`config.mk`:
```
export PLATFORM = asap7
export DESIGN_NAME = goertzel_detector
export DESIGN_NICKNAME = d
export VERILOG_FILES = /design/src/rtl/goertzel_detector.sv
export SDC_FILE = /design/constraint.sdc
export NUM_CORES = 1
export LEC_CHECK = 0
export ABC_CLOCK_PERIOD_IN_PS = 496
export BUFFER_PORTS_ARGS = -buffer_cell BUFx2_ASAP7_75t_R
export CAP_MARGIN = 20
export CORE_ASPECT_RATIO = 1.1
export CORE_UTILIZATION = 37
export CORNER = TC
export DETAILED_ROUTE_END_ITERATION = 12
export GPL_TIMING_DRIVEN = 0
export SYNTH_ARGS = -nofsm -noshare
export SYNTH_HDL_FRONTEND = slang
export SYNTH_SLANG_ARGS = --single-unit
```
`constraint.sdc`:
```
# times in ps, capacitances in fF
create_clock -name clk -period 496 [get_ports clk]
set_input_delay 49.6 -clock clk [delete_from_list [all_inputs] [get_ports clk]]
set_output_delay 49.6 -clock clk [all_outputs]
set_load 1 [all_outputs]
```
`src/rtl/goertzel_detector.sv`:
```
// Goertzel back end: sequences windows, reports the truncated mean power of every
// 2^AVG_LOG2 windows, and drives a hysteretic, debounced tone-detect flag from that mean.
module goertzel_detector #(
  parameter int unsigned AVG_LOG2   = 2,
  parameter logic [31:0] ON_THRESH  = 32'd1_000_000,
  parameter logic [31:0] OFF_THRESH = 32'd250_000,
  parameter int unsigned HOLD       = 2
) (
  input  logic        clk,
  input  logic        rst,
  input  logic        enable_i,
  input  logic        done_i,
  input  logic [31:0] power_i,
  output logic        start_o,
  output logic [31:0] avg_power_o,
  output logic        avg_valid_o,
  output logic        detect_o,
  output logic        detect_changed_o
);
  localparam int unsigned AW = 32 + AVG_LOG2;
  localparam int unsigned CW = AVG_LOG2 + 1;
  localparam logic [CW-1:0] LAST_CNT = CW'((1 << AVG_LOG2) - 1);

  typedef enum logic [1:0] {S_IDLE, S_START, S_WAIT} state_t;

  state_t        r_state, w_state_nxt;
  logic [AW-1:0] r_acc;
  logic [CW-1:0] r_cnt;
  logic [3:0]    r_qual;
  logic [31:0]   r_avg;
  logic          r_start, r_avg_valid, r_detect, r_detect_chg;
  logic          w_start_nxt, w_done_acc, w_abort, w_last, w_qualifies, w_hold_hit;
  logic [AW-1:0] w_sum;

  always_ff @(posedge clk) begin
    if (rst) r_state <= S_IDLE;
    else     r_state <= w_state_nxt;
  end

  always_comb begin
    w_state_nxt = r_state;
    case (r_state)
      S_IDLE:  if (enable_i) w_state_nxt = S_START;
      S_START: w_state_nxt = S_WAIT;
      S_WAIT: begin
        if (done_i)         w_state_nxt = enable_i ? S_START : S_IDLE;
        else if (!enable_i) w_state_nxt = S_IDLE;
      end
      default: w_state_nxt = S_IDLE;
    endcase
  end

  // Decoded from the next state so start_o leaves a register with no extra latency.
  always_comb begin
    w_start_nxt = (w_state_nxt == S_START);
    w_done_acc  = (r_state == S_WAIT) && done_i;
    w_abort     = (r_state == S_WAIT) && !done_i && !enable_i;
  end

  assign w_last = (r_cnt == LAST_CNT);
  assign w_sum  = r_acc + AW'(power_i);

  always_ff @(posedge clk) begin
    if (rst) begin
      r_start     <= 1'b0;
      r_avg_valid <= 1'b0;
      r_avg       <= '0;
      r_acc       <= '0;
      r_cnt       <= '0;
    end else begin
      r_start     <= w_start_nxt;
      r_avg_valid <= 1'b0;
      if (w_abort) begin
        r_acc <= '0;
        r_cnt <= '0;
      end else if (w_done_acc) begin
        if (w_last) begin
          r_avg       <= 32'(w_sum >> AVG_LOG2);
          r_avg_valid <= 1'b1;
          r_acc       <= '0;
          r_cnt       <= '0;
        end else begin
          r_acc <= w_sum;
          r_cnt <= r_cnt + 1'b1;
        end
      end
    end
  end

  // A report qualifies when it argues for the opposite of the current decision.
  assign w_qualifies = r_detect ? (r_avg < OFF_THRESH) : (r_avg >= ON_THRESH);
  assign w_hold_hit  = w_qualifies && ((r_qual + 4'd1) == 4'(HOLD));

  always_ff @(posedge clk) begin
    if (rst) begin
      r_qual       <= '0;
      r_detect     <= 1'b0;
      r_detect_chg <= 1'b0;
    end else begin
      r_detect_chg <= 1'b0;
      if (r_avg_valid) begin
        if (!w_qualifies) begin
          r_qual <= '0;
        end else if (w_hold_hit) begin
          r_qual       <= '0;
          r_detect     <= ~r_detect;
          r_detect_chg <= 1'b1;
        end else begin
          r_qual <= r_qual + 4'd1;
        end
      end
    end
  end

  assign start_o          = r_start;
  assign avg_power_o      = r_avg;
  assign avg_valid_o      = r_avg_valid;
  assign detect_o         = r_detect;
  assign detect_changed_o = r_detect_chg;
endmodule

```
[Word-level counts from Yosys, hierarchy flattened]
Cells that the tools add are included.
W data, S select, Z words.
Word-level totals
  logic and storage cells: 48
  bits in registers: 79
  input bits: 36
  output and inout bits: 36
Operators by class
  $lt $le $gt $ge: 2
  bitwise gates (word level): 5
  add/subtract/negate cells: 3
  reduce and logical (&&, ||, !) cells: 12
  mux-type cells: 12
  equality and inequality tests: 5
Operators with widths (count)
  $add A34 B32 Y34: 1
  $mux W34: 1
  $ge A32 B20 Y1 const B: 1
  $lt A32 B18 Y1 const B: 1
  $mux W4: 2
  $mux W2: 3
  $pmux W2 S3: 1
  $reduce_and A3 Y1: 2
  $reduce_or A3 Y1: 2
  $not A1 Y1: 5
  $add A4 B1 Y4 const B: 1
  $eq A2 B1 Y1 const B: 2
  $eq A4 B2 Y1 const B: 1
  $logic_and A1 B1 Y1: 4
  $mux W1: 4
  $add A3 B1 Y3 const B: 1
  $eq A3 B2 Y1 const B: 1
  $mux W3: 1
  $eq A2 B2 Y1 const B: 1
  $logic_not A1 Y1: 2
  $logic_not A2 Y1: 1
  $reduce_or A2 Y1: 1

[Longest topological paths before layout]
Gate-level depths: netlist (run 1).
  depth in word-level cells: 5
  gate-level depth with buffers: 12
  mapped depth without buffers: 12

[Least setup slack after synthesis (run 1)]
Ideal clock, no wire load.
  path type: register to register
  start: register r_acc[0]
  end: register r_avg[28], in the netlist avg_power_o[28]
  setup slack: 136.2 ps
  period minus slack after synthesis: 359.8 ps
  path buffers: 0
  setup time: 17.5 ps
  stages on the path, launching flop included: 13
  arrival time: 342.3 ps
  data required time: 478.5 ps
  cells stage by stage: DFFHQNx1 INVx1 AND2x2 FAx1 INVx1 AO221x1 AND4x1 OA21x2 OAI21x1 NAND2x1 AO221x2 AND4x1 OR3x1
On the way
  cells in the longest elaborated chain, start to end: 1
RTL lines
  start, declared: line 27  | logic [AW-1:0] r_acc;
  start signal, assigned: line 83  | r_acc <= w_sum;
  $add A34 B32 Y34: line 61  | assign w_sum = r_acc + AW'(power_i);
  end signal, assigned: line 78  | r_avg <= 32'(w_sum >> AVG_LOG2);
  end, declared: line 30  | logic [31:0] r_avg;
Every way passes these cells.
A chain may end at the register's enable or synchronous reset.

[Final worst setup path (run 1)]
Ends and elaborated chain as after synthesis.

==> reports/metrics.csv, run 1 <==
stage;metric;value;unit
cts;clkLatencyLatePin;66;ps
logic_synthesis;syn-num-nets;777;
detailed_routing;drt_iter0_drc;192;
logic_synthesis;synth_commonest_cells;99 x INVx1, 78 x DFFHQNx1, 72 x AND2x2;
die;start_util;37.5;%
logic_synthesis;syn_inst;740;
detailed_routing;firstDrtPassIters;3;
cts;cts_tree;built;
power;p_per_area;4380;nW/µm²
logic_synthesis;yosysWarnings;1;
logic_synthesis;synth_most_common_cell;INVx1;
place;portBuffers;68;
grt;grt_max_degree;14;
logic_synthesis;ys_seq_area_share;25.3;%
worst_setup_path;worst-path-max-fanout;4;
logic_synthesis;synth_area_leaders;DFFHQNx1 25%, XNOR2x2 7.7%, AND2x2 7.0%, OA211x2 5.1%, INVx1 4.8%;
cts;path_clk_slew;27;ps
timing;holdWs;16.5;ps
grt;grt_overflow;0;
detailed_routing;routed_wl;2100;µm
place;hpwl;1660;µm
timing;slew_violations;0;
timing;fin_skew;4.63;ps
die;die-height;18.3;µm
worst_setup_path;worstSetupPathDepth;12;
place;gp_congestion;0.580;
worst_setup_path;rr_worst_depth;12;
cts;clock_path_buffers;2;
worst_setup_path;critPathArrivalTime;451;ps
cells_and_area;final_nets;857;
worst_setup_path;cp-end-kind;register;
cts;cts.sinks;78;
logic_synthesis;ys.flop_type;DFFHQNx1;
die;core_area;240;µm²
worst_setup_path;cp_top_family;simple AND/OR/NAND/NOR gates;
worst_setup_path;cpMaxStageDelayCell;DFFHQNx1;
timing;setup_violations;0;
logic_synthesis;synth_top_area_share;25.3;%
worst_setup_path;crit_required;551;ps
timing;fin_crit_sh;79.8;%
cts;cts_resized;0;
cts;h-tree-depth;3;
die;die-width;16.9;µm
cts;numCtsBuffers;9;
logic_synthesis;ys_ff_latch;78;
detailed_routing;routed-via-count;6747;
logic_synthesis;async_reset_ff_share;0;%
cts;cts_root_buf;BUFx4;
grt;grt_usage;8.30;%
grt;grt_pass1_vias;6241;
cells_and_area;seq_area;22.7;µm²
grt;grt_pass1_wl;3260;µm
cells_and_area;fill_cells;1300;
worst_setup_path;crit_type;register to register;
logic_synthesis;syn-cell-area;89.9;µm²
worst_setup_path;setup.worst_path.start;r_acc[0]$_SDFFE_PP0P_;
logic_synthesis;ys_types;45;
power;ir_drop;1.39;mV
detailed_routing;vias_per_cell;7.14;
worst_setup_path;crit_chain;INVx1 > AND2x2 > FAx1 > INVx1 > AO221x1 > AND4x1 > OA21x2 > OAI21x1 > NAND2x1 > AO221x2 > AND4x1 > OR3x1;
worst_hold_path;holdCritStartpoint;enable_i;
timing;rsz0062_at_grt;no;
outcome;status;finished, final reports clean;
power;power_leakage;100;nW
cells_and_area;antenna_cells;0;
power;fin_total_pwr;0.000443;W
cells_and_area;drive_gt1_share;45.2;%
cells_and_area;multiInputGateArea;60.9;µm²
die;io_pins;72;
timing;relSlewSlack;71.9;%
timing;fmax;2530;MHz
detailed_routing;drc;0;
die;placement_rows;60;
job;max_cap_violations;0;
detailed_routing;avgRoutedWirePerCell;2.23;µm
worst_setup_path;cp-start-kind;register;
cells_and_area;area_growth;12.6;%
worst_setup_path;cp_num_buf_inv;2;
detailed_routing;ant_nets;0;
timing;tightest_slew;90.1;ps
worst_setup_path;r2r_start;r_acc[0]$_SDFFE_PP0P_;
timing;setup_tns;0;ps
timing;period_minus_slack;396;ps
logic_synthesis;synth_area_per_cell;0.122;µm²
worst_setup_path;slowest_delay;56;ps
die;dieArea;309;µm²
logic_synthesis;yosys.area.top_type;DFFHQNx1;
worst_hold_path;min_path_type;input pin to register;
worst_hold_path;whs_path_depth;3;
timing;finalHoldViolCount;0;
## cell usage in the layout, fill, tap and decap left out, types with 5 or more instances in the layout
master,netlist,layout
OA211x2,39,39
NOR3x1,8,8
AO221x1,9,9
AOI21x1,18,18
AND3x1,33,33
AO22x1,23,23
NAND2x1,40,40
OA21x2,29,29
NOR2x1,17,17
XNOR2x2,43,43
AO31x2,5,5
BUFx2,22,92
AND5x1,7,7
OR3x1,33,33
OA31x2,8,8
INVx1,99,99
DFFHQNx1,78,78
AND2x2,72,72
OAI21x1,9,9
XOR2x2,16,16
OR2x2,25,25
MAJx2,13,13
AO32x1,5,5
AND4x1,19,19
BUFx4,0,9
AO21x1,38,38
## through the flow
step	area (µm²)	std cells	util [%]	setup slack, ps
3_5_place_dp	98.4	928	41.0	103
5_1_grt	101	945	42.2	89.4
6_report	101	945	42.2	100
4_1_cts	101	945	42.2	102
2_1_floorplan	89.9	740	-	136
3_3_place_gp	98.4	928	41.0	103
## power breakdown
part	total, W	internal, W	leakage, nW	switching, W
registers	0.000189	0.000188	17.1	0.00000163
clock network	0.000183	0.000112	3.98	0.0000712
logic	0.0000708	0.0000331	79.3	0.0000376
## layer usage
layer	global-route usage (%)	vias to the layer above	wire (µm)	share of wire [%]
M5	2.14	0	62	2.9
M7	0	-	0	0
M6	0	0	0	0
M3	16.7	261	1030	49
M1	-	2721	-	-
M2	19.5	3706	894	43
M4	2.06	59	117	5.6
## sequential cells by signal, summed over array words and instances (netlist names)
register and flops:
r_state 2, avg_power_o 32, detect_o 1, avg_valid_o 1, detect_changed_o 1, r_cnt 3, r_acc 34, r_qual 4
## cell families (layout without fill, tap and decap cells)
kind of cell,Yosys count,count (layout),synth area share [%]
XOR/XNOR,63,63,11.3
buffers and inverters,125,210,6.99
flip-flops,78,78,25.3
AO/OA/AOI/OAI,195,195,26.5
adder cells (fa/ha/maj),14,14,2.12
AND/OR/NAND/NOR,265,265,27.8
## worst register-to-register path, stage by stage, from the launching register on
cell	delay [ps]
DFFHQNx1	56
INVx1	18
AND2x2	24
FAx1	23
INVx1	20
AO221x1	36
AND4x1	45
OA21x2	32
OAI21x1	17
NAND2x1	23
AO221x2	41
AND4x1	33
OR3x1	16
## path summary, 6_finish.rpt
| path | end | slack (ps) |
|---|---|---|
| max reg2reg | avg_power_o[28]$_SDFFE_PP0P_ | 100 |
| max | avg_power_o[28]$_SDFFE_PP0P_ | 100 |
| min reg2reg | r_acc[32]$_SDFFE_PP0P_ | 63 |
| min | r_state[0]$_SDFF_PP0_ | 17 |
## final cells by class
cell class / count / area share [%]
inverter: 101 / 4.39
clock buffer: 15 / 2.68
buffer: 24 / 1.81
tap: 120 / 3.46
clock inverter: 1 / 0.0720
sequential: 78 / 22.5
multi-input combinational: 537 / 60.1
timing repair buffer: 69 / 4.97
## timing repair
action | CTS | global route
setup buffers | 0 | 0
endpoints found under the hold margin | 1 | 0
hold buffers | 1 | 0
Note: power is estimated with default switching activity, not from simulation.
==> run 2: changes to the inputs <==
--- a/config.mk
+++ b/config.mk
@@ -5,7 +5,7 @@
 export SDC_FILE = /design/constraint.sdc
 export NUM_CORES = 1
 export LEC_CHECK = 0
-export ABC_CLOCK_PERIOD_IN_PS = 496
+export ABC_CLOCK_PERIOD_IN_PS = 400
 export BUFFER_PORTS_ARGS = -buffer_cell BUFx2_ASAP7_75t_R
 export CAP_MARGIN = 20
 export CORE_ASPECT_RATIO = 1.1
==> constraint.sdc (replaced) <==
# times in ps, capacitances in fF
create_clock -name clk -period 400 [get_ports clk]
set_input_delay 40 -clock clk [delete_from_list [all_inputs] [get_ports clk]]
set_output_delay 40 -clock clk [all_outputs]
set_load 1 [all_outputs]
==> run 2 against run 1 <==
Utilization up 0.11 points. Via count up 0.67%. Worst setup slack worse by 92 ps. Cell area is 0.26% higher. Power up 24%. Non-clock buffer count up 2. Largest cell class unchanged. Register-to-register slack worse by 92 ps. Sequential share of layout area down 0.058 points. Fmax grew 1.0%. Clock skew shrank 0.20 ps.
==> reports/metrics.csv, run 2 (synthesis results as in run 1) <==
stage;metric;value;unit
cts;cts.sinks;78;
place;gp_congestion;0.580;
timing;fin_skew;4.43;ps
power;p_per_area;5420;nW/µm²
die;die-width;16.9;µm
power;power_leakage;101;nW
worst_setup_path;cp-end-kind;register;
worst_setup_path;critPathArrivalTime;446;ps
timing;fin_crit_sh;97.9;%
die;start_util;37.5;%
die;core_area;240;µm²
die;dieArea;309;µm²
cells_and_area;area_growth;12.9;%
grt;grt_overflow;0;
cells_and_area;drive_gt1_share;45.6;%
worst_hold_path;min_path_type;input pin to register;
cells_and_area;final_cell_mix;98 x INVx1, 92 x BUFx2, 78 x DFFHQNx1, 71 x AND2x2, 43 x XNOR2x2;
timing;holdWs;7.04;ps
timing;slew_violations;0;
die;io_pins;72;
timing;fmax;2550;MHz
timing;relSlewSlack;72.1;%
timing;rsz0062_at_grt;no;
cts;h-tree-depth;3;
cts;cts_tree;built;
cts;clkLatencyLatePin;66;ps
place;portBuffers;68;
worst_setup_path;crit_required;455;ps
outcome;status;finished, final reports clean;
detailed_routing;firstDrtPassIters;3;
cells_and_area;largest_register_ffs;34;
detailed_routing;avgRoutedWirePerCell;2.22;µm
grt;grt_pass1_wl;3260;µm
detailed_routing;drc;0;
detailed_routing;vias_per_cell;7.17;
cells_and_area;regMostFlops;r_acc;
cts;numCtsBuffers;9;
timing;tightest_slew;89.4;ps
detailed_routing;drt_iter0_drc;197;
timing;finalHoldViolCount;0;
grt;grt_pass1_vias;6241;
detailed_routing;routed_wl;2110;µm
timing;period_minus_slack;392;ps
timing;setup_tns;0;ps
cts;cts_root_buf;BUFx4;
worst_setup_path;worst-path-max-fanout;4;
power;ir_drop;1.73;mV
grt;grt_usage;8.30;%
die;placement_rows;60;
cells_and_area;final_nets;859;
worst_setup_path;crit_type;register to register;
worst_setup_path;r2r_slack;8;ps
die;die-height;18.3;µm
worst_setup_path;cp-start-kind;register;
detailed_routing;ant_nets;0;
place;hpwl;1660;µm
detailed_routing;routed-via-count;6792;
job;max_cap_violations;0;
cts;clock_path_buffers;2;
cts;path_clk_slew;27;ps
cells_and_area;final_common_cell;INVx1;
timing;setup_violations;0;
cells_and_area;antenna_cells;0;
grt;grt_max_degree;14;
## run 2: cell types whose count changed in the layout (fill, tap and decap cells not counted), sizes merged
cell,delta
BUF,+2
## run 2: where the power goes
| part | internal, W | switching [W] | leakage, nW |
|---|---|---|---|
| registers | 0.000233 | 0.00000203 | 17.1 |
| logic | 0.0000413 | 0.0000467 | 79.9 |
| clock network | 0.000139 | 0.0000888 | 3.98 |
## run 2: layer usage
metal	up-vias	wire (µm)	track usage (%)
M5	0	62	2.14
M2	3732	891	19.5
M6	0	0	0
M4	62	119	2.06
M3	272	1030	16.7
M1	2726	-	-
M7	-	0	0
## run 2: final cells by class
type / count / area, µm²
buffer: 24 / 1.84
multi-input combinational: 537 / 61.0
clock buffer: 15 / 2.71
timing repair buffer: 71 / 5.21
clock inverter: 1 / 0.0729
inverter: 101 / 4.46
tap: 120 / 3.50
sequential: 78 / 22.7
fill: 1302 / 138
## run 2: worst paths after layout
check / endpoint / cells after the start / startpoint
worst min-delay path: r_state[0]$_SDFF_PP0_ / 3 / enable_i
worst min register to register: r_acc[32]$_SDFFE_PP0P_ / 1 / r_acc[32]$_SDFFE_PP0P_
worst max-delay path: avg_power_o[28]$_SDFFE_PP0P_ / 12 / r_acc[0]$_SDFFE_PP0P_
worst max register to register: avg_power_o[28]$_SDFFE_PP0P_ / 12 / r_acc[0]$_SDFFE_PP0P_
## run 2: worst max-delay path, stage by stage (launching register included)
cell and delay (ps):
DFFHQNx1 60, INVx2 16, AND2x4 21, FAx1 21, INVx1 19, AO221x1 35
AND4x2 43, OA21x2 29, OAI21x1 17, NAND2x1 25, AO221x2 44, AND4x1 32
OR3x1 16
## run 2: timing repair
item | 4_1_cts | 5_1_grt
gates resized for setup | 0 | 3
setup endpoints to repair | 0 | 4
setup buffers | 0 | 2
hold endpoints to repair | 1 | 0
hold buffers | 1 | 0
## run 2: through the flow
stage / std cells / utilization, % / setup slack, ps / power, W / cell area (µm²)
2_1_floorplan: 740 / - / 40.2 / 0.000312 / 89.9
3_3_place_gp: 928 / 41.0 / 8.43 / 0.000332 / 98.4
3_5_place_dp: 928 / 41.0 / 7.70 / 0.000332 / 98.4
4_1_cts: 945 / 42.2 / 6.17 / 0.000554 / 101
5_1_grt: 947 / 42.3 / 0.962 / 0.000565 / 101
6_report: 947 / 42.3 / 8.35 / 0.000550 / 101
==> run 3: changes to the inputs <==
--- a/config.mk
+++ b/config.mk
@@ -11,8 +11,10 @@
 export CORE_ASPECT_RATIO = 1.1
 export CORE_UTILIZATION = 37
 export CORNER = TC
+export CTS_CLUSTER_DIAMETER = 8
 export DETAILED_ROUTE_END_ITERATION = 12
 export GPL_TIMING_DRIVEN = 0
+export MAX_ROUTING_LAYER = M5
 export SYNTH_ARGS = -nofsm -noshare
 export SYNTH_HDL_FRONTEND = slang
 export SYNTH_SLANG_ARGS = --single-unit
==> run 3 against run 2 <==
Utilization decreased by 0.097 points. Critical path type unchanged. Largest power group unchanged. Worst setup slack improved by 0.99 ps. Register-to-register slack about the same. Routed wire length decreased by 0.19%. Flip-flop and latch count unchanged. Power decreased by 0.13%. Fmax increased by 0.25%. Critical path depth unchanged. Clock skew increased by 0.70 ps. Cell count decreased by 0.21%. Combinational power about the same. Clock power about the same.
==> reports/metrics.csv, run 3 (synthesis results as in run 1) <==
stage;metric;value;unit
die;dieArea;309;µm²
detailed_routing;firstDrtPassIters;4;
cells_and_area;multiInputGateArea;60.9;µm²
timing;slew_violations;0;
worst_hold_path;whs_path_depth;3;
cts;h-tree-depth;3;
detailed_routing;routed_wl;2100;µm
cells_and_area;regMostFlops;r_acc;
worst_hold_path;holdCritStartpoint;enable_i;
timing;fin_skew;5.12;ps
timing;rsz0062_at_grt;yes;
place;hpwl;1660;µm
timing;worst_slack;9.34;ps
cells_and_area;drive_gt1_share;45.5;%
cells_and_area;final_nets;857;
grt;grt_overflow;0;
detailed_routing;avgRoutedWirePerCell;2.22;µm
timing;fin_crit_sh;97.7;%
cells_and_area;fill_cells;1300;
worst_setup_path;r2r_slack;9;ps
cells_and_area;final_cell_mix;99 x INVx1, 92 x BUFx2, 78 x DFFHQNx1, 72 x AND2x2, 43 x XNOR2x2;
worst_setup_path;critPathArrivalTime;448;ps
place;gp_congestion;0.627;
timing;finalHoldViolCount;0;
grt;grt_pass1_wl;3260;µm
grt;grt_usage;10.8;%
die;die-width;16.9;µm
place;dp.cells;928;
cells_and_area;largest_register_ffs;34;
cts;path_clk_slew;28;ps
power;p_per_area;5430;nW/µm²
cts;cts_root_buf;BUFx4;
cts;clkLatencyLatePin;67;ps
detailed_routing;routed-via-count;6717;
grt;grt_pass1_vias;6226;
worst_setup_path;cpMaxStageDelayCell;DFFHQNx1;
worst_setup_path;crit_required;457;ps
detailed_routing;drc;0;
timing;setup_violations;0;
worst_setup_path;crit_chain;INVx1 > AND2x2 > FAx1 > INVx1 > AO221x1 > AND4x2 > OA21x2 > OAI21x1 > NAND2x1 > AO221x2 > AND4x1 > OR3x1;
timing;fmax;2560;MHz
die;core_area;240;µm²
worst_setup_path;critical_path.reg2reg.endpoint;avg_power_o[28]$_SDFFE_PP0P_;
cells_and_area;seq_area;22.7;µm²
cts;numCtsBuffers;9;
worst_setup_path;cp_common_cell;INVx1;
detailed_routing;vias_per_cell;7.11;
worst_setup_path;rr_worst_depth;12;
detailed_routing;ant_nets;0;
die;placement_rows;60;
power;power_leakage;100;nW
worst_setup_path;worstSetupPathDepth;12;
cts;post-cts-setup-buffer-count;0;
cts;clock_path_buffers;2;
worst_setup_path;cp-end-kind;register;
outcome;status;finished, final reports clean;
die;io_pins;72;
worst_setup_path;crit_type;register to register;
die;die-height;18.3;µm
cts;cts_tree;built;
cells_and_area;final_common_cell;INVx1;
timing;holdWs;6.58;ps
cells_and_area;stdcell_count;945;
worst_setup_path;cp_num_buf_inv;2;
worst_setup_path;cp-start-kind;register;
cells_and_area;area_growth;12.6;%
worst_setup_path;r2r_start;r_acc[0]$_SDFFE_PP0P_;
detailed_routing;drt_iter0_drc;182;
worst_hold_path;min_path_type;input pin to register;
cells_and_area;antenna_cells;0;
grt;grt_max_degree;14;
worst_setup_path;cp_top_family;simple AND/OR/NAND/NOR gates;
timing;relSlewSlack;72.7;%
timing;period_minus_slack;391;ps
worst_setup_path;slowest_delay;56;ps
worst_setup_path;worst-path-max-fanout;4;
die;start_util;37.5;%
cts;cts.sinks;78;
power;ir_drop;1.73;mV
job;max_cap_violations;0;
place;pre_cts_slack;7.64;ps
worst_hold_path;holdPathEnd;r_state[0]$_SDFF_PP0_;
timing;tightest_slew;87.4;ps
place;portBuffers;68;
## run 3: how the worst max path moves through the flow
stage	to	startpoint	slack, ps
global placement	avg_power_o[28]$_SDFFE_PP0P_	r_acc[0]$_SDFFE_PP0P_	8
floorplan	avg_power_o[28]$_SDFFE_PP0P_	r_acc[0]$_SDFFE_PP0P_	40
global route	avg_power_o[28]$_SDFFE_PP0P_	r_acc[0]$_SDFFE_PP0P_	-2
CTS	avg_power_o[28]$_SDFFE_PP0P_	r_acc[0]$_SDFFE_PP0P_	6
finish	avg_power_o[28]$_SDFFE_PP0P_	r_acc[0]$_SDFFE_PP0P_	9
detailed placement	avg_power_o[28]$_SDFFE_PP0P_	r_acc[0]$_SDFFE_PP0P_	8
## run 3: cell type report
cell class,instances,share of cell area (%)
well taps,120,3.46
clock buffers,15,2.68
multi-input cells,537,60.2
plain buffers,24,1.81
inverters,101,4.39
clock inverters,1,0.0720
repair buffers,69,4.97
flip-flops and latches,78,22.5
## run 3: metal layers
metal	GRT usage [%]	up-vias	wire length, µm
M7	-	-	0
M2	19.7	3681	908
M3	16.7	255	1030
M1	-	2721	-
M4	1.71	60	101
M6	-	0	0
M5	2.14	0	61
## run 3: repair_timing
item                                    4_1_cts  5_1_grt
hold buffers                                  1        0
endpoints found under the setup margin        0        4
hold endpoints to repair                      1        0
resized for setup                             0        2
## run 3: where the power goes
| group | switching, W | total [W] | internal [W] |
|---|---|---|---|
| clock network | 0.0000884 | 0.000227 | 0.000139 |
| registers | 0.00000201 | 0.000235 | 0.000233 |
| logic | 0.0000466 | 0.0000878 | 0.0000411 |
## run 3: worst register-to-register path, stage delays in order (launching register included)
cell and delay [ps]:
DFFHQNx1 56, INVx1 18, AND2x2 24, FAx1 23, INVx1 20, AO221x1 36
AND4x2 45, OA21x2 29, OAI21x1 17, NAND2x1 23, AO221x2 41, AND4x1 33
OR3x1 16
## run 3: stage by stage
step | util [%] | power (W) | TNS, ps | cell area (µm²)
global placement | 41.0 | 0.000332 | 0 | 98.4
floorplan | - | 0.000312 | 0 | 89.9
finish | 42.2 | 0.000550 | 0 | 101
global route | 42.2 | 0.000564 | -1.85 | 101
CTS | 42.2 | 0.000554 | 0 | 101
detailed placement | 41.0 | 0.000332 | 0 | 98.4
